==> src/rtl/marquee_led_engine.sv <==
// rtl/marquee_led_engine.sv - parametrised LED marquee pattern generator
//
// Purpose: drives N_LED outputs with one of five patterns (ALT, FILL,
// CONVERGE, BOUNCE, COUNT) or OFF. A runtime prescaler sets the tick rate.
// A one-cycle strobe marks each wrap of the pattern sequence.
//
// Optional feature macro: MARQUEE_PWM_EN (adds duty[3:0] brightness gating).
//
// Ports:
//   clk        in   system clock
//   rst        in   asynchronous active-high reset
//   mode[2:0]  in   0 ALT, 1 FILL, 2 CONVERGE, 3 BOUNCE, 4 COUNT, 5-7 OFF
//   speed      in   tick period minus one, in clk cycles (compared live)
//   pause      in   holds prescaler and pattern state while high
//   duty[3:0]  in   (MARQUEE_PWM_EN only) brightness, 0 dark .. 15 full
//   led        out  LED drive, bit 0 = first LED
//   cycle_done out  one-cycle pulse on the tick that wraps the sequence
module marquee_led_engine #(
  parameter int N_LED = 26,
  parameter int DIV_W = 24
) (
  input  logic             clk,
  input  logic             rst,
  input  logic [2:0]       mode,
  input  logic [DIV_W-1:0] speed,
  input  logic             pause,
`ifdef MARQUEE_PWM_EN
  input  logic [3:0]       duty,
`endif
  output logic [N_LED-1:0] led,
  output logic             cycle_done
);

  localparam int SW = $clog2(2 * N_LED);
  localparam int H  = (N_LED + 1) / 2;

  localparam logic [2:0] M_ALT    = 3'd0;
  localparam logic [2:0] M_FILL   = 3'd1;
  localparam logic [2:0] M_CONV   = 3'd2;
  localparam logic [2:0] M_BOUNCE = 3'd3;
  localparam logic [2:0] M_COUNT  = 3'd4;

  localparam logic [SW-1:0] N_S     = SW'(N_LED);
  localparam logic [SW-1:0] N1_S    = SW'(N_LED - 1);
  localparam logic [SW-1:0] N2_S    = SW'(N_LED - 2);
  localparam logic [SW-1:0] H_S     = SW'(H);
  localparam logic [SW-1:0] FILL_LS = SW'(2 * N_LED - 1);
  localparam logic [SW-1:0] CONV_LS = SW'(2 * H - 1);

  localparam logic [N_LED-1:0]   LED_ONE  = {{(N_LED-1){1'b0}}, 1'b1};
  localparam logic [2*N_LED-1:0] ALT_WIDE = {N_LED{2'b01}};
  localparam logic [N_LED-1:0]   ALT_INIT = ALT_WIDE[N_LED-1:0];

  typedef enum logic {DIR_UP = 1'b0, DIR_DOWN = 1'b1} dir_t;

  logic [2:0]       r_mode_q;
  logic [DIV_W-1:0] r_div;
  logic [SW-1:0]    r_step;
  dir_t             r_dir;
  logic [N_LED-1:0] r_led;
  logic             r_done;

  logic             w_tick;
  logic [N_LED-1:0] w_led_nx;
  logic [N_LED-1:0] w_led_init;
  logic [SW-1:0]    w_step_nx;
  logic [SW-1:0]    w_cv_off;
  dir_t             w_dir_nx;
  logic             w_done_nx;

  assign w_tick   = (r_div == speed);
  assign w_cv_off = r_step - H_S;

  // Next pattern state, applied only on a tick.
  always_comb begin
    w_led_nx   = r_led;
    w_step_nx  = r_step;
    w_dir_nx   = r_dir;
    w_done_nx  = 1'b0;
    w_led_init = '0;
    if (mode == M_ALT)    w_led_init = ALT_INIT;
    if (mode == M_BOUNCE) w_led_init = LED_ONE;
    case (r_mode_q)
      M_ALT: begin
        w_led_nx  = ~r_led;
        w_done_nx = (~r_led == ALT_INIT);
      end
      M_FILL: begin
        if (r_step < N_S) w_led_nx = r_led | (LED_ONE << r_step);
        else              w_led_nx = r_led & ~(LED_ONE << (r_step - N_S));
        if (r_step == FILL_LS) begin
          w_step_nx = '0;
          w_done_nx = 1'b1;
        end else begin
          w_step_nx = r_step + SW'(1);
        end
      end
      M_CONV: begin
        // Both halves are merged into one mask so the middle LED of an odd
        // strip gets a single consistent value.
        if (r_step < H_S)
          w_led_nx = r_led | (LED_ONE << r_step) | (LED_ONE << (N1_S - r_step));
        else
          w_led_nx = r_led & ~((LED_ONE << w_cv_off) | (LED_ONE << (N1_S - w_cv_off)));
        if (r_step == CONV_LS) begin
          w_step_nx = '0;
          w_done_nx = 1'b1;
        end else begin
          w_step_nx = r_step + SW'(1);
        end
      end
      M_BOUNCE: begin
        // r_step holds the lit position; the ends turn around immediately.
        if (r_dir == DIR_UP) begin
          if (r_step == N1_S) begin
            w_step_nx = N2_S;
            w_dir_nx  = DIR_DOWN;
          end else begin
            w_step_nx = r_step + SW'(1);
          end
        end else begin
          if (r_step == '0) begin
            w_step_nx = SW'(1);
            w_dir_nx  = DIR_UP;
            w_done_nx = 1'b1;
          end else begin
            w_step_nx = r_step - SW'(1);
          end
        end
        w_led_nx = LED_ONE << w_step_nx;
      end
      M_COUNT: begin
        w_led_nx  = r_led + LED_ONE;
        w_done_nx = &r_led;
      end
      default: w_led_nx = '0;
    endcase
  end

  always_ff @(posedge clk or posedge rst) begin
    if (rst) begin
      r_mode_q <= 3'b111;
      r_div    <= '0;
      r_step   <= '0;
      r_dir    <= DIR_UP;
      r_led    <= '0;
      r_done   <= 1'b0;
    end else if (mode != r_mode_q) begin
      r_mode_q <= mode;
      r_div    <= '0;
      r_step   <= '0;
      r_dir    <= DIR_UP;
      r_led    <= w_led_init;
      r_done   <= 1'b0;
    end else if (pause) begin
      r_done   <= 1'b0;
    end else if (w_tick) begin
      r_div    <= '0;
      r_step   <= w_step_nx;
      r_dir    <= w_dir_nx;
      r_led    <= w_led_nx;
      r_done   <= w_done_nx;
    end else begin
      r_div    <= r_div + DIV_W'(1);
      r_done   <= 1'b0;
    end
  end

`ifdef MARQUEE_PWM_EN
  logic [3:0] r_pwm_cnt;
  logic       w_pwm_on;

  always_ff @(posedge clk or posedge rst) begin
    if (rst) r_pwm_cnt <= '0;
    else     r_pwm_cnt <= r_pwm_cnt + 4'd1;
  end

  assign w_pwm_on = (duty > r_pwm_cnt) || (duty == 4'hF);
  assign led      = r_led & {N_LED{w_pwm_on}};
`else
  assign led      = r_led;
`endif

  assign cycle_done = r_done;

endmodule

==> config.mk <==
export PLATFORM = asap7
export DESIGN_NAME = marquee_led_engine
export DESIGN_NICKNAME = d
export VERILOG_FILES = /design/src/rtl/marquee_led_engine.sv
export SDC_FILE = /design/constraint.sdc
export NUM_CORES = 1
export LEC_CHECK = 0
export ABC_AREA = 1
export BUFFER_PORTS_ARGS = -buffer_cell BUFx2_ASAP7_75t_R
export CAP_MARGIN = 30
export CORE_UTILIZATION = 62
export CORNER = BC
export CTS_BUF_LIST = BUFx8_ASAP7_75t_R
export CTS_CLUSTER_SIZE = 8
export DETAILED_ROUTE_END_ITERATION = 6
export PLACE_DENSITY = 0.91
export SLEW_MARGIN = 15
export SYNTH_ARGS = -nofsm -noshare
export SYNTH_HDL_FRONTEND = slang
export SYNTH_SLANG_ARGS = --single-unit
==> constraint.sdc <==
# times in ps, capacitances in fF
create_clock -name clk -period 550 [get_ports clk]
set_clock_uncertainty 20 [all_clocks]
set_input_delay 110 -clock clk [delete_from_list [all_inputs] [get_ports clk]]
set_output_delay 110 -clock clk [all_outputs]
set_load 2 [all_outputs]
==> asap7_excerpts/config.mk <==
# Excerpt of asap7/config.mk
# The design's config.mk overrides what is set with ?=.
export DONT_USE_CELLS          = *x1p*_ASAP7* *xp*_ASAP7*
export DONT_USE_CELLS          += SDF* ICG*
export MIN_ROUTING_LAYER       ?= M2
export MIN_CLK_ROUTING_LAYER   ?= M4
export MAX_ROUTING_LAYER       ?= M7
==> asap7_excerpts/tech.lef <==
# Excerpt of asap7/lef/asap7_tech_1x_201209.lef
LAYER M1
  TYPE ROUTING ;
  DIRECTION VERTICAL ;
  PITCH 0.036 ;
  WIDTH 0.018 ;
END M1
LAYER M2
  TYPE ROUTING ;
  DIRECTION HORIZONTAL ;
  WIDTH 0.018 ;
  PITCH 0.045 0.036 ;
END M2
LAYER M3
  TYPE ROUTING ;
  DIRECTION VERTICAL ;
  PITCH 0.036 ;
  WIDTH 0.018 ;
END M3
LAYER M4
  TYPE ROUTING ;
  DIRECTION HORIZONTAL ;
  PITCH 0.048 ;
  WIDTH 0.024 ;
END M4
LAYER M5
  TYPE ROUTING ;
  DIRECTION VERTICAL ;
  PITCH 0.048 ;
  WIDTH 0.024 ;
END M5
LAYER M6
  TYPE ROUTING ;
  DIRECTION HORIZONTAL ;
  PITCH 0.064 ;
  WIDTH 0.032 ;
END M6
LAYER M7
  TYPE ROUTING ;
  DIRECTION VERTICAL ;
  PITCH 0.064 ;
  WIDTH 0.032 ;
  TYPE ROUTING ;
  DIRECTION VERTICAL ;
END M7
# Excerpt of asap7/lef/asap7sc7p5t_28_R_1x_220121a.lef
SITE asap7sc7p5t
  CLASS CORE ;
  SIZE 0.054 BY 0.270 ;
END asap7sc7p5t
==> asap7_excerpts/setRC.tcl <==
# Excerpt of asap7/setRC.tcl
# kohm/um and fF/um, for estimates until the routed wires are extracted.
set_layer_rc -layer M2 -resistance 4.62311E-02 -capacitance 1.84542E-01
set_layer_rc -layer M3 -resistance 3.63251E-02 -capacitance 1.53955E-01
set_layer_rc -layer M4 -resistance 2.03083E-02 -capacitance 1.89434E-01
set_layer_rc -layer M5 -resistance 1.93005E-02 -capacitance 1.71593E-01
set_layer_rc -layer M6 -resistance 1.18619E-02 -capacitance 1.76146E-01
set_layer_rc -layer M7 -resistance 1.25311E-02 -capacitance 1.47030E-01
set_wire_rc -signal -resistance 3.23151E-02 -capacitance 1.73323E-01
set_wire_rc -clock -resistance 5.13971E-02 -capacitance 1.44549E-01
==> asap7_excerpts/cells.lib <==
/* Parts of the Liberty data used for synthesis and timing (excerpt, values as in the source). It
   holds, for a selection of cell families, the type with the most instances after synthesis of the
   first run. Some cells of the worst setup path after synthesis of the first run are included. Some
   of that path's arcs have their delay table, with only the index points near the path's slews and
   loads. Of an arc's conditions, only those that set its delay on the path are kept. All files have
   the units and conditions of the first. Other cells, attributes and tables are omitted. */
/* asap7/lib/NLDM/asap7sc7p5t_AO_RVT_FF_nldm_211120.lib.gz */
library (asap7sc7p5t_AO_RVT_FF_nldm_211120) {
  delay_model : table_lookup;
  capacitive_load_unit (1,ff);
  leakage_power_unit : "1pW";
  time_unit : "1ps";
  voltage_unit : "1V";
  nom_temperature : 0;
  nom_voltage : 0.77;
  operating_conditions (PVT_0P77V_0C) {
    process : 1;
    temperature : 0;
    voltage : 0.77;
  }
  lu_table_template (delay_template_7x7_x1) {
    variable_1 : input_net_transition;
    variable_2 : total_output_net_capacitance;
  }
  cell (AOI21x1_ASAP7_75t_R) {
    area : 0.11664;
    pin (Y) {
      direction : output;
      function : "(!A1 * !B) + (!A2 * !B)";
      timing () {
        related_pin : "A1";
        timing_sense : negative_unate;
        timing_type : combinational;
        cell_fall (delay_template_7x7_x1) {
          index_1 ("40, 80");
          index_2 ("0.72, 1.44, 2.88, 5.76");
          values ( \
            "11.9973, 14.7353, 19.315, 26.7816", \
            "15.0136, 18.5546, 24.4104, 34.1951" \
          );
        }
      }
    }
    pin (A1) {
      direction : input;
      capacitance : 1.23979;
    }
    pin (A2) {
      direction : input;
      capacitance : 1.08977;
    }
    pin (B) {
      direction : input;
      capacitance : 1.24162;
    }
  }
}
/* asap7/lib/NLDM/asap7sc7p5t_INVBUF_RVT_FF_nldm_220122.lib.gz */
library (asap7sc7p5t_INVBUF_RVT_FF_nldm_211120) {
  lu_table_template (delay_template_7x7_x1) {
    variable_1 : input_net_transition;
    variable_2 : total_output_net_capacitance;
  }
  cell (INVx1_ASAP7_75t_R) {
    area : 0.04374;
    leakage_power () {
      value : 32.6162;
    }
    pin (Y) {
      direction : output;
      function : "!A";
      timing () {
        related_pin : "A";
        timing_sense : negative_unate;
        timing_type : combinational;
        cell_rise (delay_template_7x7_x1) {
          index_1 ("20, 40");
          index_2 ("2.88, 5.76, 11.52");
          values ( \
            "16.0743, 23.6779, 38.7117", \
            "21.4407, 30.6086, 45.8807" \
          );
        }
      }
    }
    pin (A) {
      direction : input;
      capacitance : 0.683716;
    }
  }
}
/* asap7/lib/NLDM/asap7sc7p5t_OA_RVT_FF_nldm_211120.lib.gz */
library (asap7sc7p5t_OA_RVT_FF_nldm_211120) {
  lu_table_template (delay_template_7x7_x1) {
    variable_1 : input_net_transition;
    variable_2 : total_output_net_capacitance;
  }
  cell (OAI21x1_ASAP7_75t_R) {
    area : 0.11664;
    leakage_power () {
      value : 91.5746;
    }
    pin (Y) {
      direction : output;
      function : "(!A1 * !A2) + (!B)";
      timing () {
        related_pin : "B";
        timing_sense : negative_unate;
        timing_type : combinational;
        when : "(!A1 * A2)";
        cell_rise (delay_template_7x7_x1) {
          index_1 ("10, 20");
          index_2 ("0.72, 1.44");
          values ( \
            "5.77036, 7.0775", \
            "7.50921, 9.28714" \
          );
        }
      }
    }
    pin (A1) {
      direction : input;
      capacitance : 1.23921;
    }
    pin (A2) {
      direction : input;
      capacitance : 1.07892;
    }
    pin (B) {
      direction : input;
      capacitance : 1.37889;
    }
  }
}
/* asap7/lib/NLDM/asap7sc7p5t_SIMPLE_RVT_FF_nldm_211120.lib.gz */
library (asap7sc7p5t_SIMPLE_RVT_FF_nldm_250407) {
  lu_table_template (delay_template_7x7) {
    variable_1 : input_net_transition;
    variable_2 : total_output_net_capacitance;
  }
  cell (NAND2x1_ASAP7_75t_R) {
    area : 0.08748;
    cell_leakage_power : 73.0228;
    leakage_power () {
      value : 73.0228;
    }
    pin (Y) {
      direction : output;
      function : "(!A) + (!B)";
    }
    pin (A) {
      direction : input;
      capacitance : 1.07898;
    }
    pin (B) {
      direction : input;
      capacitance : 1.08055;
    }
  }
  cell (NAND2x2_ASAP7_75t_R) {
    area : 0.1458;
    pin (Y) {
      direction : output;
      function : "(!A) + (!B)";
      timing () {
        related_pin : "B";
        timing_sense : negative_unate;
        timing_type : combinational;
        cell_fall (delay_template_7x7) {
          index_1 ("10, 20");
          index_2 ("2.88, 5.76, 11.52, 23.04");
          values ( \
            "8.18775, 11.2237, 17.1119, 28.8092", \
            "10.1078, 13.9841, 20.1783, 31.9038" \
          );
        }
      }
    }
    pin (A) {
      direction : input;
      capacitance : 2.09909;
    }
    pin (B) {
      direction : input;
      capacitance : 2.22176;
    }
  }
  cell (NOR2x1_ASAP7_75t_R) {
    area : 0.08748;
    cell_leakage_power : 45.8729;
    leakage_power () {
      value : 45.8729;
    }
    pin (Y) {
      direction : output;
      function : "(!A * !B)";
      timing () {
        related_pin : "A";
        timing_sense : negative_unate;
        timing_type : combinational;
        cell_rise (delay_template_7x7) {
          index_1 ("5, 10");
          index_2 ("1.44, 2.88");
          values ( \
            "8.7756, 12.5136", \
            "10.0696, 13.8263" \
          );
        }
      }
    }
    pin (A) {
      direction : input;
      capacitance : 1.08944;
    }
    pin (B) {
      direction : input;
      capacitance : 1.10419;
    }
  }
  cell (XNOR2x2_ASAP7_75t_R) {
    area : 0.16038;
    pin (Y) {
      direction : output;
      function : "(A * B) + (!A * !B)";
      timing () {
        related_pin : "A";
        timing_sense : negative_unate;
        timing_type : combinational;
        when : "!B";
        cell_fall (delay_template_7x7) {
          index_1 ("5, 10, 20");
          index_2 ("1.44, 2.88");
          values ( \
            "24.3923, 26.9705", \
            "25.8455, 28.4222", \
            "28.2334, 30.7988" \
          );
        }
      }
    }
    pin (A) {
      direction : input;
      capacitance : 1.08224;
    }
    pin (B) {
      direction : input;
      capacitance : 1.01434;
    }
  }
}
/* asap7/lib/NLDM/asap7sc7p5t_SEQ_RVT_FF_nldm_220123.lib */
library (asap7sc7p5t_SEQ_RVT_FF_nldm_220123) {
  cell (DFFASRHQNx1_ASAP7_75t_R) {
    area : 0.37908;
    leakage_power () {
      value : 190.671;
    }
    pin (QN) {
      direction : output;
      function : "IQN";
    }
    pin (CLK) {
      direction : input;
      capacitance : 0.503152;
    }
    pin (D) {
      direction : input;
      capacitance : 0.623429;
    }
    pin (RESETN) {
      direction : input;
      capacitance : 0.802909;
    }
    pin (SETN) {
      direction : input;
      capacitance : 1.16446;
    }
    ff (IQN,IQNN) {
      clear : "!SETN";
      clocked_on : "CLK";
      next_state : "!D";
      preset : "!RESETN";
    }
  }
}
### Yosys cells after proc, flatten, opt, wreduce, memory -nomap -nowiden

Cells that the tools add are included.
Widths: inputs -> output; s select.

* output and inout port bits: 27
* bits in registers: 61
* memory bits (writable): 0
* input bits: 30
* bits in read-only memories: 0
* bits in latches: 0
* memories: 0

* multiplexer cells: 35
* reductions and logical operators: 10
* divide/modulo/power cells: 0
* bitwise logic cells: 8
* eq/ne operators: 11
* shift-type cells: 6
* multiply operators: 0
* $add $sub $neg: 8
* $lt $le $gt $ge: 2

Operators with widths (number)
* $mux 26: 6
* $shl 1x6->26 const A: 6
* $pmux 26 s5: 1
* $not 26->26: 3
* $or 26x26->26: 3
* $mux 24: 3
* $mux 6: 9
* $and 26x26->26: 2
* $add 26x1->26 const B: 1
* $eq 26x25->1 const B: 1
* $reduce_and 26->1: 1
* $mux 25: 1
* $add 24x1->24 const B: 1
* $eq 24x24->1: 1
* $pmux 6 s3: 1
* $mux 1: 13
* $sub 5x6->6 const A: 2
* $eq 3x2->1 const B: 3
* $add 6x1->6 const B: 1
* $eq 6x5->1 const B: 1
* $eq 6x6->1 const B: 1
* $logic_not 3->1: 2
* $logic_not 6->1: 1
* $lt 6x4->1 const B: 1
* 13 further kinds: 15

### Longest topological paths before layout

Gate-level depths: netlist of the first run.

* depth after elaboration: 11
* mapped depth: 13

### Worst setup path before layout of the first run

Ideal clock, no wire load.

* path type: input port to flip-flop
* start point: input port mode[2]
* end point: register r_step[4]
* setup time: 15.6 ps
* arrival time: 279.7 ps
* cell stages on the path: 9
* setup slack: 234.7 ps
* cells stage by stage: XNOR2x2 -> NOR2x1 -> NAND2x2 -> INVx1 -> AOI21x1 -> BUFx2 -> NAND2x1 -> NAND2x1 -> OAI21x1

* cells in the longest elaborated chain, start to end: 3
* elaborated cells on any way between the ends: 6

Ends and longest elaborated chain
* from (decl): RTL line 24 `input logic [2:0] mode,`
* $ne 3x3->1 (*): RTL line 148 `end else if (mode != r_mode_q) begin`
* $reduce_bool 4->1 (no line) (tied with other cells)
* $reduce_and 3->1 (no line)
* to (signal assigned): RTL line 159 `r_step <= w_step_nx;`
* to (decl): RTL line 58 `logic [SW-1:0] r_step;`

Every way passes the cells marked *; elsewhere a longest branch is shown, timed or not.
A chain may end at the register's enable or synchronous reset.

### Worst setup path after layout of the first run

* start point: register r_step[4]
* end point: register r_led[17] (netlist: led[17])

* cells in the longest elaborated chain, start to end: 11
* elaborated cells on any way between the ends: 33

Ends and longest elaborated chain
* $sub 6x4->6: RTL line 72 `assign w_cv_off = r_step - H_S;`
* $sub 5x6->6: RTL line 104 `w_led_nx = r_led & ~((LED_ONE << w_cv_off) | (LED_ONE << (N1_S - w_cv_off)));`
* $shl 1x6->26: RTL line 104
* $or 26x26->26: RTL line 104
* $not 26->26: RTL line 104
* $and 26x26->26: RTL line 104
* $mux 26: RTL line 101 `if (r_step < H_S)`
* $pmux 26 s5 (*): RTL line 83 `case (r_mode_q)`
* $mux 26 (*): RTL line 157 `end else if (w_tick) begin`
* $mux 26 (*): RTL line 155 `end else if (pause) begin`
* $mux 26 (*): RTL line 148
* to (signal assigned): RTL line 153 `r_led <= w_led_init;`
* to (signal assigned): RTL line 161 `r_led <= w_led_nx;`
* to (decl): RTL line 60 `logic [N_LED-1:0] r_led;`

Every way passes the cells marked *; elsewhere a longest branch is shown, timed or not. The select of a mux whose other input is x is not followed.

### Cells and area after synthesis of the first run, for the excerpt's cell types

Instances and area
* NAND2x1: number 176, area 15.396 um^2
* NOR2x1: number 127, area 11.110 um^2
* OAI21x1: number 110, area 12.830 um^2
* INVx1: number 104, area 4.549 um^2
* DFFASRHQNx1: number 61, area 23.124 um^2
* AOI21x1: number 53, area 6.182 um^2
* XNOR2x2: number 27, area 4.330 um^2
* NAND2x2: number 11, area 1.604 um^2
* types not in the excerpt (27): number 325, area 35.269 um^2
* total: number 994, area 114.395 um^2

### Cell delays on the worst setup path before layout of the first run

Ideal clock, no wire load.

* path type: input port to flip-flop
* arrival at the input port: 110.0 ps

Arc by arc
* XNOR2x2: timing arc A to Y, transitions rise to fall, input slew 0.0 ps, load 1.09 fF, cell delay 22.3 ps
* NOR2x1: timing arc A to Y, transitions fall to rise, input slew 7.7 ps, load 2.22 fF, cell delay 11.5 ps
* NAND2x2: timing arc B to Y, transitions rise to fall, input slew 16.5 ps, load 8.08 fF, cell delay 15.5 ps
* INVx1: timing arc A to Y, transitions fall to rise, input slew 22.7 ps, load 6.20 fF, cell delay 25.8 ps
* AOI21x1: timing arc A1 to Y, transitions rise to fall, input slew 40.1 ps, load 1.84 fF, cell delay 16.0 ps
* BUFx2: timing arc A to Y, transitions fall to fall, input slew 19.9 ps, load 6.65 fF, cell delay 25.2 ps
* NAND2x1: timing arc B to Y, transitions fall to rise, input slew 19.6 ps, load 8.95 fF, cell delay 33.3 ps
* NAND2x1: timing arc B to Y, transitions rise to fall, input slew 58.2 ps, load 1.38 fF, cell delay 13.1 ps
* OAI21x1: timing arc B to Y, transitions fall to rise, input slew 18.4 ps, load 0.62 fF, cell delay 7.0 ps

* arrival time: 279.7 ps
* required time: 514.4 ps
* setup slack: 234.7 ps

==> results of run 1 <==
path summary, 6_finish.rpt:
kind                       slack [ps]  depth (start not counted)  startpoint         to
max                               154                         10   r_step[4]    led[17]
min                                26                          1   r_div[14]  r_div[14]
max reg2reg                       154                         10   r_step[4]    led[17]
min reg2reg                        26                          1   r_div[14]  r_div[14]
max in group asynchronous         358                          3         rst  r_div[15]
min in group asynchronous          68                          2         rst    led[17]
power groups by stage:
stage / clock, mW / combinational [mW] / sequential (mW)
5_1_grt: 0.156 / 0.126 / 0.116
2_1_floorplan: 0 / 0.110 / 0.109
3_3_place_gp: 0 / 0.119 / 0.118
6_report: 0.150 / 0.122 / 0.116
3_5_place_dp: 0 / 0.121 / 0.118
4_1_cts: 0.151 / 0.121 / 0.115
metrics by stage:
stage          hold slack, ps  worst slack, ps  utilization  power [mW]  area, sq um
3_5_place_dp             24.8              170        0.661       0.238          121
5_1_grt                  27.4              149        0.672       0.398          123
6_report                 25.6              154        0.672       0.388          123
3_3_place_gp             23.3              157        0.660       0.236          121
2_1_floorplan            21.9              235            -       0.220          117
4_1_cts                  25.1              167        0.672       0.387          123
registers in the layout, summed over array words and instances (netlist names):
| name | count |
|---|---|
| r_mode_q | 3 |
| r_step | 6 |
| cycle_done | 1 |
| led | 26 |
| r_dir | 1 |
| r_div | 24 |
layer usage:
| layer | up-vias | track usage | part of all wire |
|---|---|---|---|
| M7 | - | 0.00141 | 0.0010 |
| M6 | 2 | 0 | 0 |
| M5 | 2 | 0.0420 | 0.041 |
| M4 | 148 | 0.0406 | 0.18 |
| M3 | 1067 | 0.295 | 0.48 |
| M2 | 5027 | 0.335 | 0.30 |
| M1 | 3369 | - | - |
worst max-delay path, delay by kind of cell, from the launching register on:
family	cells	cell delay, ps
compound gates	4	64
simple gates	4	112
buf+inv	2	86
flops	1	87
cell families after synthesis:
family | Yosys count | synth area share
AO/OA/AOI/OAI | 274 | 0.273
AND/OR/NAND/NOR | 460 | 0.389
flip-flops | 61 | 0.202
XOR/XNOR | 43 | 0.0604
other | 1 | 0.000382
buffers and inverters | 155 | 0.0749
synthesized netlist by cell type (all sizes together):
cell type  count
AO22           1
INV          107
BUF           48
OR2            6
AOI211         4
NOR3           9
AOI221         1
OA21          32
AND5           1
OR4            9
AND2          34
NAND2        187
OR3            3
NOR2         133
OA211          2
TIEHI          1
OA22           2
OAI21        110
DFFASRHQN     61
AND4          10
XNOR2         27
AOI21         53
AOI22          7
XOR2          16
AND3          36
AO21          46
OAI22         16
NAND3         32
cell type report:
cell class,count,area [sq um],area share
clock inverter,7,0.423,0.00344
clock buffer,9,1.57,0.0128
sequential,61,23.1,0.188
tie,61,2.67,0.0217
multi-input combinational,777,82.7,0.672
tap,100,2.92,0.0237
inverter,107,4.74,0.0385
timing repair buffer,64,4.84,0.0394
==> impl_metrics.env, run 1 <==
export IMPL_status="completed"
export IMPL_ys_ff_latch=61
export IMPL_worstPathArrival_ps=403
export IMPL_final_common_cell="NAND2x1"
export IMPL_wl_m3_mm=1.42
export IMPL_drv_slew=0
export IMPL_powerDensity_mw_per_mm2=3150
export IMPL_rsz0062_at_grt="no"
export IMPL_cts_tree="built"
export IMPL_die_y_um=15.6
export IMPL_swShare=0.408
export IMPL_io_buffers=56
export IMPL_diodes=0
export IMPL_start_util=0.625
export IMPL_drt_iter0_drc=255
export IMPL_dp_cells=1170
export IMPL_core_area_sq_um=183
export IMPL_synth_top_area_share=0.202
export IMPL_grtUsageTotal=0.147
export IMPL_grt_pass1_wl_mm=4.48
export IMPL_dieArea_sq_um=243
export IMPL_syn_area_per_cell_sq_um=0.115
export IMPL_holdBufCountCts=0
export IMPL_dieWidth_um=15.6
export IMPL_synth_area_sq_um=114
export IMPL_p_seq_frac=0.298
export IMPL_wire_per_inst_um=2.49
export IMPL_via_per_inst=8.11
export IMPL_postSynthCellCount=994
export IMPL_intPower_mw=0.229
export IMPL_area_growth_pct=7.47
export IMPL_vias=9615
export IMPL_grt_ovfl_total=0
export IMPL_cts_resized=0
export IMPL_wirelength_mm=2.95
export IMPL_cts_buffers=9
export IMPL_finalNetCount=1111
export IMPL_cp_required_ps=557
export IMPL_gp_congestion=0.699
export IMPL_layout_common_cells="NAND2x1, NOR2x1, OAI21x1"
export IMPL_end_kind="flop"
export IMPL_post_route_drc_count=0
export IMPL_p_comb_frac=0.315
export IMPL_vdd_drop_max_mv=1.53
export IMPL_drive_above_1_share=0.199
export IMPL_period_share=0.720
export IMPL_pwr_share_clk=0.386
export IMPL_grt_max_degree=32
export IMPL_postCtsSetupBuffers=0
export IMPL_path_class="reg -> reg"
export IMPL_tightest_slew_ps=155
export IMPL_antenna_left=0
export IMPL_cts_root_buf="BUFx8"
export IMPL_startpoint_type="flop"
export IMPL_wl_m4_um=523
export IMPL_clockBufferDepth=2
export IMPL_cp_cell_sequence="NOR2x1 > INVx1 > OAI21x1 > NOR2x1 > AOI21x1 > INVx1 > NAND2x2 > OAI21x1 > OAI21x1 > NAND2x1"
export IMPL_path_clk_slew_ps=12
export IMPL_synth_seq_area_share=0.202
export IMPL_slew_headroom=0.516
export IMPL_max_freq_mhz=2530
export IMPL_slowest_stage="DFFASRHQNx1"
export IMPL_hold_viol=0
export IMPL_first_global_vias=8461
export IMPL_yosys_top_cells_area="DFFASRHQNx1, NAND2x1, OAI21x1, NOR2x1, AOI21x1"
export IMPL_fillers=920
export IMPL_synth_area_leader_cell="DFFASRHQNx1"
export IMPL_drv_cap=0
export IMPL_first_pass_iters=4
export IMPL_clkLatencyLatePin_ps=42
export IMPL_io_pins=57
export IMPL_wl_m2_um=884
export IMPL_dpl_hpwl_mm=2.34
export IMPL_cpPeakStageDelay_ps=87
export IMPL_rows=50
export IMPL_min_period_ps=396
export IMPL_p_leak_nw=69.6
export IMPL_setup_viol=0
export IMPL_stdcell_count=1186
export IMPL_ys_types=35
export IMPL_hold_path_class="reg -> reg"
export IMPL_finalSetupTns_ps=0
export IMPL_crit_fanout=14
export IMPL_synth_warnings=1
export IMPL_htree_levels=3
export IMPL_clock_sinks=61
export IMPL_path_common_cell="OAI21x1"
export IMPL_p_switching_mw=0.158
Note: power is estimated with default switching activity, not from simulation.
==> run 2: changes to the inputs <==
--- a/config.mk
+++ b/config.mk
@@ -8,12 +8,12 @@
 export ABC_AREA = 1
 export BUFFER_PORTS_ARGS = -buffer_cell BUFx2_ASAP7_75t_R
 export CAP_MARGIN = 30
-export CORE_UTILIZATION = 62
+export CORE_UTILIZATION = 57
 export CORNER = BC
 export CTS_BUF_LIST = BUFx8_ASAP7_75t_R
 export CTS_CLUSTER_SIZE = 8
 export DETAILED_ROUTE_END_ITERATION = 6
-export PLACE_DENSITY = 0.91
+export PLACE_DENSITY = 0.89
 export SLEW_MARGIN = 15
 export SYNTH_ARGS = -nofsm -noshare
 export SYNTH_HDL_FRONTEND = slang
==> constraint.sdc (replaced) <==
# times in ps, capacitances in fF
create_clock -name clk -period 343 [get_ports clk]
set_clock_uncertainty 20 [all_clocks]
set_input_delay 68.6 -clock clk [delete_from_list [all_inputs] [get_ports clk]]
set_output_delay 68.6 -clock clk [all_outputs]
set_load 2 [all_outputs]
==> run 2 against run 1 <==
Via count fell by 2.9%. Core utilization fell by 4.1 points. Sequential cell count did not move. Design area rose by 1.6%. Routed wire length fell by 1.7%. Critical path type unchanged. Largest cell class unchanged.
==> impl_metrics.env, run 2 (synthesis gave the netlist of run 1 again) <==
export IMPL_period_share=0.914
export IMPL_max_freq_mhz=3190
export IMPL_p_seq_frac=0.284
export IMPL_grt_max_degree=25
export IMPL_gp_congestion=0.674
export IMPL_fin_hold_ws_ps=9.55
export IMPL_grt_ovfl_total=0
export IMPL_post_route_drc_count=0
export IMPL_tightest_slew_ps=105
export IMPL_crit_fanout=10
export IMPL_path_clk_slew_ps=12
export IMPL_min_path_cells=1
export IMPL_swShare=0.395
export IMPL_status="completed"
export IMPL_via_per_inst=7.74
export IMPL_p_switching_mw=0.258
export IMPL_path_class="reg -> reg"
export IMPL_cts_tree="built"
export IMPL_cts_resized=0
export IMPL_hold_path_class="in -> reg"
export IMPL_dieArea_sq_um=261
export IMPL_cpPeakStageDelay_ps=69
export IMPL_vias=9337
export IMPL_ff_latch_area_sq_um=23.1
export IMPL_slew_headroom=0.673
export IMPL_powerDensity_mw_per_mm2=5230
export IMPL_largest_reg_flops=26
export IMPL_hold_viol=0
export IMPL_slowest_stage="DFFASRHQNx1"
export IMPL_io_pins=57
export IMPL_diodes=0
export IMPL_area_growth_pct=9.15
export IMPL_dieWidth_um=16.2
export IMPL_r2r_cells=11
export IMPL_end_kind="flop"
export IMPL_vdd_drop_max_mv=3.04
export IMPL_startpoint_type="flop"
export IMPL_core_area_sq_um=198
export IMPL_clock_sinks=61
export IMPL_wire_per_inst_um=2.41
export IMPL_intPower_mw=0.395
export IMPL_p_comb_frac=0.303
export IMPL_path_delay_family="simple AND/OR/NAND/NOR gates"
export IMPL_postCtsSetupBuffers=0
export IMPL_die_y_um=16.2
export IMPL_first_global_vias=8466
export IMPL_final_common_cell="NAND2x1"
export IMPL_io_buffers=56
export IMPL_clkLatencyLatePin_ps=42
export IMPL_min_period_ps=313
export IMPL_drt_iter0_drc=215
export IMPL_cp_cell_sequence="NAND2x1 > NOR2x2 > NAND2x1 > INVx1 > NOR2x1 > NOR2x1 > NOR2x2 > NAND2x2 > NOR2x1 > OAI21x1 > NAND2x1"
export IMPL_wirelength_mm=2.91
export IMPL_p_leak_nw=72.0
export IMPL_crit_buf_inv=1
export IMPL_drv_cap=0
export IMPL_holdBufCountCts=0
export IMPL_layout_common_cells="NAND2x1, NOR2x1, OAI21x1"
export IMPL_start_util=0.578
export IMPL_cp_required_ps=350
export IMPL_rows=52
export IMPL_grtUsageTotal=0.135
export IMPL_finalSetupTns_ps=0
export IMPL_cts_root_buf="BUFx8"
export IMPL_clockBufferDepth=2
export IMPL_drive_above_1_share=0.214
export IMPL_dpl_hpwl_mm=2.36
export IMPL_grt_pass1_wl_mm=4.46
export IMPL_antenna_left=0
export IMPL_worstPathArrival_ps=320
export IMPL_multiInputGateArea_sq_um=82.7
export IMPL_drv_slew=0
export IMPL_finalNetCount=1128
export IMPL_cts_buffers=9
export IMPL_setup_viol=0
export IMPL_cp_depth=11
export IMPL_htree_levels=3
export IMPL_fillers=1010
export IMPL_pwr_share_clk=0.413
export IMPL_first_pass_iters=4
export IMPL_rsz0062_at_grt="no"
export IMPL_power_mw=0.653
run 2: layout make-up:
type                       count  share of cell area
clock buffer                  11              0.0154
clock inverter                 5             0.00315
inverter                     107              0.0379
multi-input combinational    777               0.662
sequential                    61               0.185
tap                          104              0.0243
tie                           61              0.0214
timing repair buffer          81              0.0507
run 2: through the flow:
stage	std cells	setup slack, ps	utilization	instance area [sq um]
floorplan	1054	69.1	-	117
global placement	1191	35.9	0.619	123
detailed placement	1191	32.8	0.619	123
CTS	1207	34.5	0.631	125
global route	1207	17.2	0.631	125
finish	1207	29.5	0.631	125
run 2: path summary, 6_finish.rpt:
check                           from  slack (ps)           to
hold reg to reg            r_div[14]          24    r_div[14]
hold / removal               mode[0]          10  r_mode_q[0]
min in group asynchronous        rst          23     r_div[8]
setup / recovery           r_step[2]          30       led[9]
max in group asynchronous        rst         223      led[10]
setup reg to reg           r_step[2]          30       led[9]
run 2: power groups by stage:
stage | sequential (mW) | clock [mW] | combinational, mW
finish | 0.185 | 0.270 | 0.198
detailed placement | 0.188 | 0 | 0.195
global placement | 0.188 | 0 | 0.193
floorplan | 0.175 | 0 | 0.177
CTS | 0.185 | 0.270 | 0.196
global route | 0.185 | 0.280 | 0.204
run 2: routing by layer:
layer,routed length (um),GRT usage,vias up
M1,-,-,3403
M6,0,0,0
M7,0,0,-
M2,898,0.305,4889
M3,1410,0.275,911
M4,474,0.0436,134
M5,119,0.0354,0
==> run 3: changes to the inputs <==
--- a/config.mk
+++ b/config.mk
@@ -8,7 +8,10 @@
 export ABC_AREA = 1
 export BUFFER_PORTS_ARGS = -buffer_cell BUFx2_ASAP7_75t_R
 export CAP_MARGIN = 30
-export CORE_UTILIZATION = 57
+export CELL_PAD_IN_SITES_DETAIL_PLACEMENT = 0
+export CELL_PAD_IN_SITES_GLOBAL_PLACEMENT = 1
+export CORE_MARGIN = 1
+export CORE_UTILIZATION = 45
 export CORNER = BC
 export CTS_BUF_LIST = BUFx8_ASAP7_75t_R
 export CTS_CLUSTER_SIZE = 8
==> constraint.sdc (replaced) <==
# times in ps, capacitances in fF
create_clock -name clk -period 250 [get_ports clk]
set_clock_uncertainty 20 [all_clocks]
set_input_delay 50 -clock clk [delete_from_list [all_inputs] [get_ports clk]]
set_output_delay 50 -clock clk [all_outputs]
set_load 2 [all_outputs]
==> run 3 against run 2 <==
The flow now finishes with violations (negative setup slack). Non-clock buffer count rose by 148. Cell count rose by 13%. First-iteration DRC count rose by 8.4%. Core utilization fell by 6.2 points. Worst hold slack got worse by 8.0 ps. Global-route usage fell by 1.5 points. Critical path depth did not move. Sequential power rose by 30%. Die area rose by 23%. Critical path type unchanged. Critical endpoint is now led[8].
==> impl_metrics.env, run 3 (synthesis gave the netlist of run 1 again) <==
export IMPL_ff_latch_area_sq_um=23.1
export IMPL_final_common_cell="NAND2x1"
export IMPL_p_switching_mw=0.381
export IMPL_post_place_ws_ps=-2.56
export IMPL_drive_above_1_share=0.335
export IMPL_diodes=0
export IMPL_rows=58
export IMPL_setup_slack_ps=-2.02
export IMPL_cp_required_ps=258
export IMPL_dieWidth_um=17.9
export IMPL_grtUsageTotal=0.120
export IMPL_power_mw=0.957
export IMPL_antenna_left=0
export IMPL_io_buffers=56
export IMPL_end_kind="flop"
export IMPL_first_global_vias=8892
export IMPL_die_y_um=17.9
export IMPL_post_route_drc_count=0
export IMPL_min_period_ps=252
export IMPL_vdd_drop_max_mv=4.88
export IMPL_first_pass_iters=4
export IMPL_grt_pass1_wl_mm=4.81
export IMPL_layout_common_cells="NAND2x1, BUFx3, NOR2x1"
export IMPL_area_growth_pct=23.6
export IMPL_vias=10040
export IMPL_grt_max_degree=20
export IMPL_startpoint_type="flop"
export IMPL_via_per_inst=7.33
export IMPL_largest_reg_flops=26
export IMPL_p_leak_nw=94.0
export IMPL_setup_viol=5
export IMPL_clock_sinks=61
export IMPL_gp_congestion=0.672
export IMPL_rsz0062_at_grt="yes"
export IMPL_max_freq_mhz=3970
export IMPL_clkLatencyLatePin_ps=43
export IMPL_violations="negative setup slack"
export IMPL_multiInputGateArea_sq_um=84.3
export IMPL_intPower_mw=0.576
export IMPL_swShare=0.398
export IMPL_period_share=1.01
export IMPL_stdcell_count=1369
export IMPL_drt_iter0_drc=233
export IMPL_tightest_slew_ps=81.2
export IMPL_cpPeakStageDelay_ps=42
export IMPL_cp_cell_sequence="BUFx6f > BUFx3 > NAND2x1 > NOR2x1 > NAND2x1 > BUFx3 > AOI21x1 > NAND2x1 > AOI21x1 > OA21x2 > OAI21x1"
export IMPL_io_pins=57
export IMPL_crit_buf_inv=3
export IMPL_hold_path_class="in -> async"
export IMPL_hold_viol=0
export IMPL_dieArea_sq_um=322
export IMPL_slew_headroom=0.746
export IMPL_core_area_sq_um=249
export IMPL_wirelength_mm=3.19
export IMPL_worstPathArrival_ps=260
export IMPL_fillers=1341
export IMPL_wire_per_inst_um=2.33
export IMPL_drv_cap=0
export IMPL_cts_buffers=9
export IMPL_p_seq_frac=0.252
export IMPL_status="complete, but fails checks"
export IMPL_drv_slew=0
export IMPL_finalNetCount=1278
export IMPL_slowest_stage="DFFASRHQNx1"
export IMPL_start_util=0.460
export IMPL_pwr_share_clk=0.410
export IMPL_path_class="reg -> reg"
export IMPL_clockBufferDepth=2
export IMPL_cts_tree="built"
export IMPL_powerDensity_mw_per_mm2=6770
export IMPL_cts_root_buf="BUFx8"
export IMPL_path_common_cell="NAND2x1"
export IMPL_dpl_hpwl_mm=2.61
export IMPL_htree_levels=3
export IMPL_path_delay_family="simple AND/OR/NAND/NOR gates"
export IMPL_p_comb_frac=0.338
export IMPL_grt_ovfl_total=0
export IMPL_crit_fanout=6
export IMPL_path_clk_slew_ps=13
export IMPL_dp_cells=1335
-- run 3: cell count changes in the layout (fill, tap and decap cells not counted), sizes merged --
cell / delta
BUF: +148
NAND2: +2
-- run 3: metal layers --
layer	global-route usage	wire (um)	part of all wire	vias to the layer above
M7	0	0	0	-
M6	0	2	0.00063	0
M5	0.0287	94	0.029	2
M4	0.0317	426	0.13	104
M3	0.244	1580	0.49	821
M2	0.279	1100	0.34	5407
M1	-	-	-	3706
-- run 3: area by class of cell --
class                      instances  share of cell area
tie                               61              0.0189
multi-input combinational        779               0.596
tap                              116              0.0239
inverter                         107              0.0349
clock buffer                      11              0.0136
sequential                        61               0.164
clock inverter                     5             0.00351
timing repair buffer             229               0.146
-- run 3: power by group through the flow --
stage	Sequential (mW)	Clock, mW	Combinational, mW
after global routing	0.241	0.406	0.336
after global placement	0.246	0	0.315
final	0.241	0.392	0.324
after floorplan	0.240	0	0.244
after CTS	0.241	0.391	0.319
after detailed placement	0.246	0	0.317
-- run 3: worst paths after layout --
| check | slack, ps | startpoint | endpoint | cells past startpoint |
|---|---|---|---|---|
| max | -2 | r_step[0] | led[8] | 11 |
| min | 2 | rst | led[17] | 2 |
| max reg2reg | -2 | r_step[0] | led[8] | 11 |
| min reg2reg | 25 | r_div[18] | r_div[18] | 1 |
| max in group asynchronous | 149 | rst | r_div[17] | 3 |
| min in group clk | 3 | mode[0] | r_mode_q[0] | 2 |
-- run 3: per-stage QoR --
stage / area [sq um] / util / TNS, ps / hold slack [ps]
after global placement: 136 / 0.548 / -0.568 / 25.7
final: 141 / 0.569 / -6.89 / 1.51
after detailed placement: 136 / 0.548 / -6.64 / 25.7
after CTS: 139 / 0.560 / -3.88 / 1.84
after global routing: 141 / 0.569 / -139 / 1.48
after floorplan: 118 / - / -183 / 21.9
-- run 3: worst reg2reg max path: stages (launching register included) --
cell and delay [ps]:
DFFASRHQNx1 42, BUFx6f 19, BUFx3 19, NAND2x1 22
NOR2x1 24, NAND2x1 24, BUFx3 18, AOI21x1 8
NAND2x1 10, AOI21x1 8, OA21x2 14, OAI21x1 9
-- run 3: repair_timing --
| item | 4_1_cts | 5_1_grt |
|---|---|---|
| setup buffers | 1 | 12 |
| hold buffers | 3 | 0 |
| endpoints found under the setup margin | 20 | 42 |
| pin swaps | 5 | 14 |
| endpoints found under the hold margin | 3 | 0 |
| resized for setup | 3 | 21 |
| gates cloned | 1 | 1 |
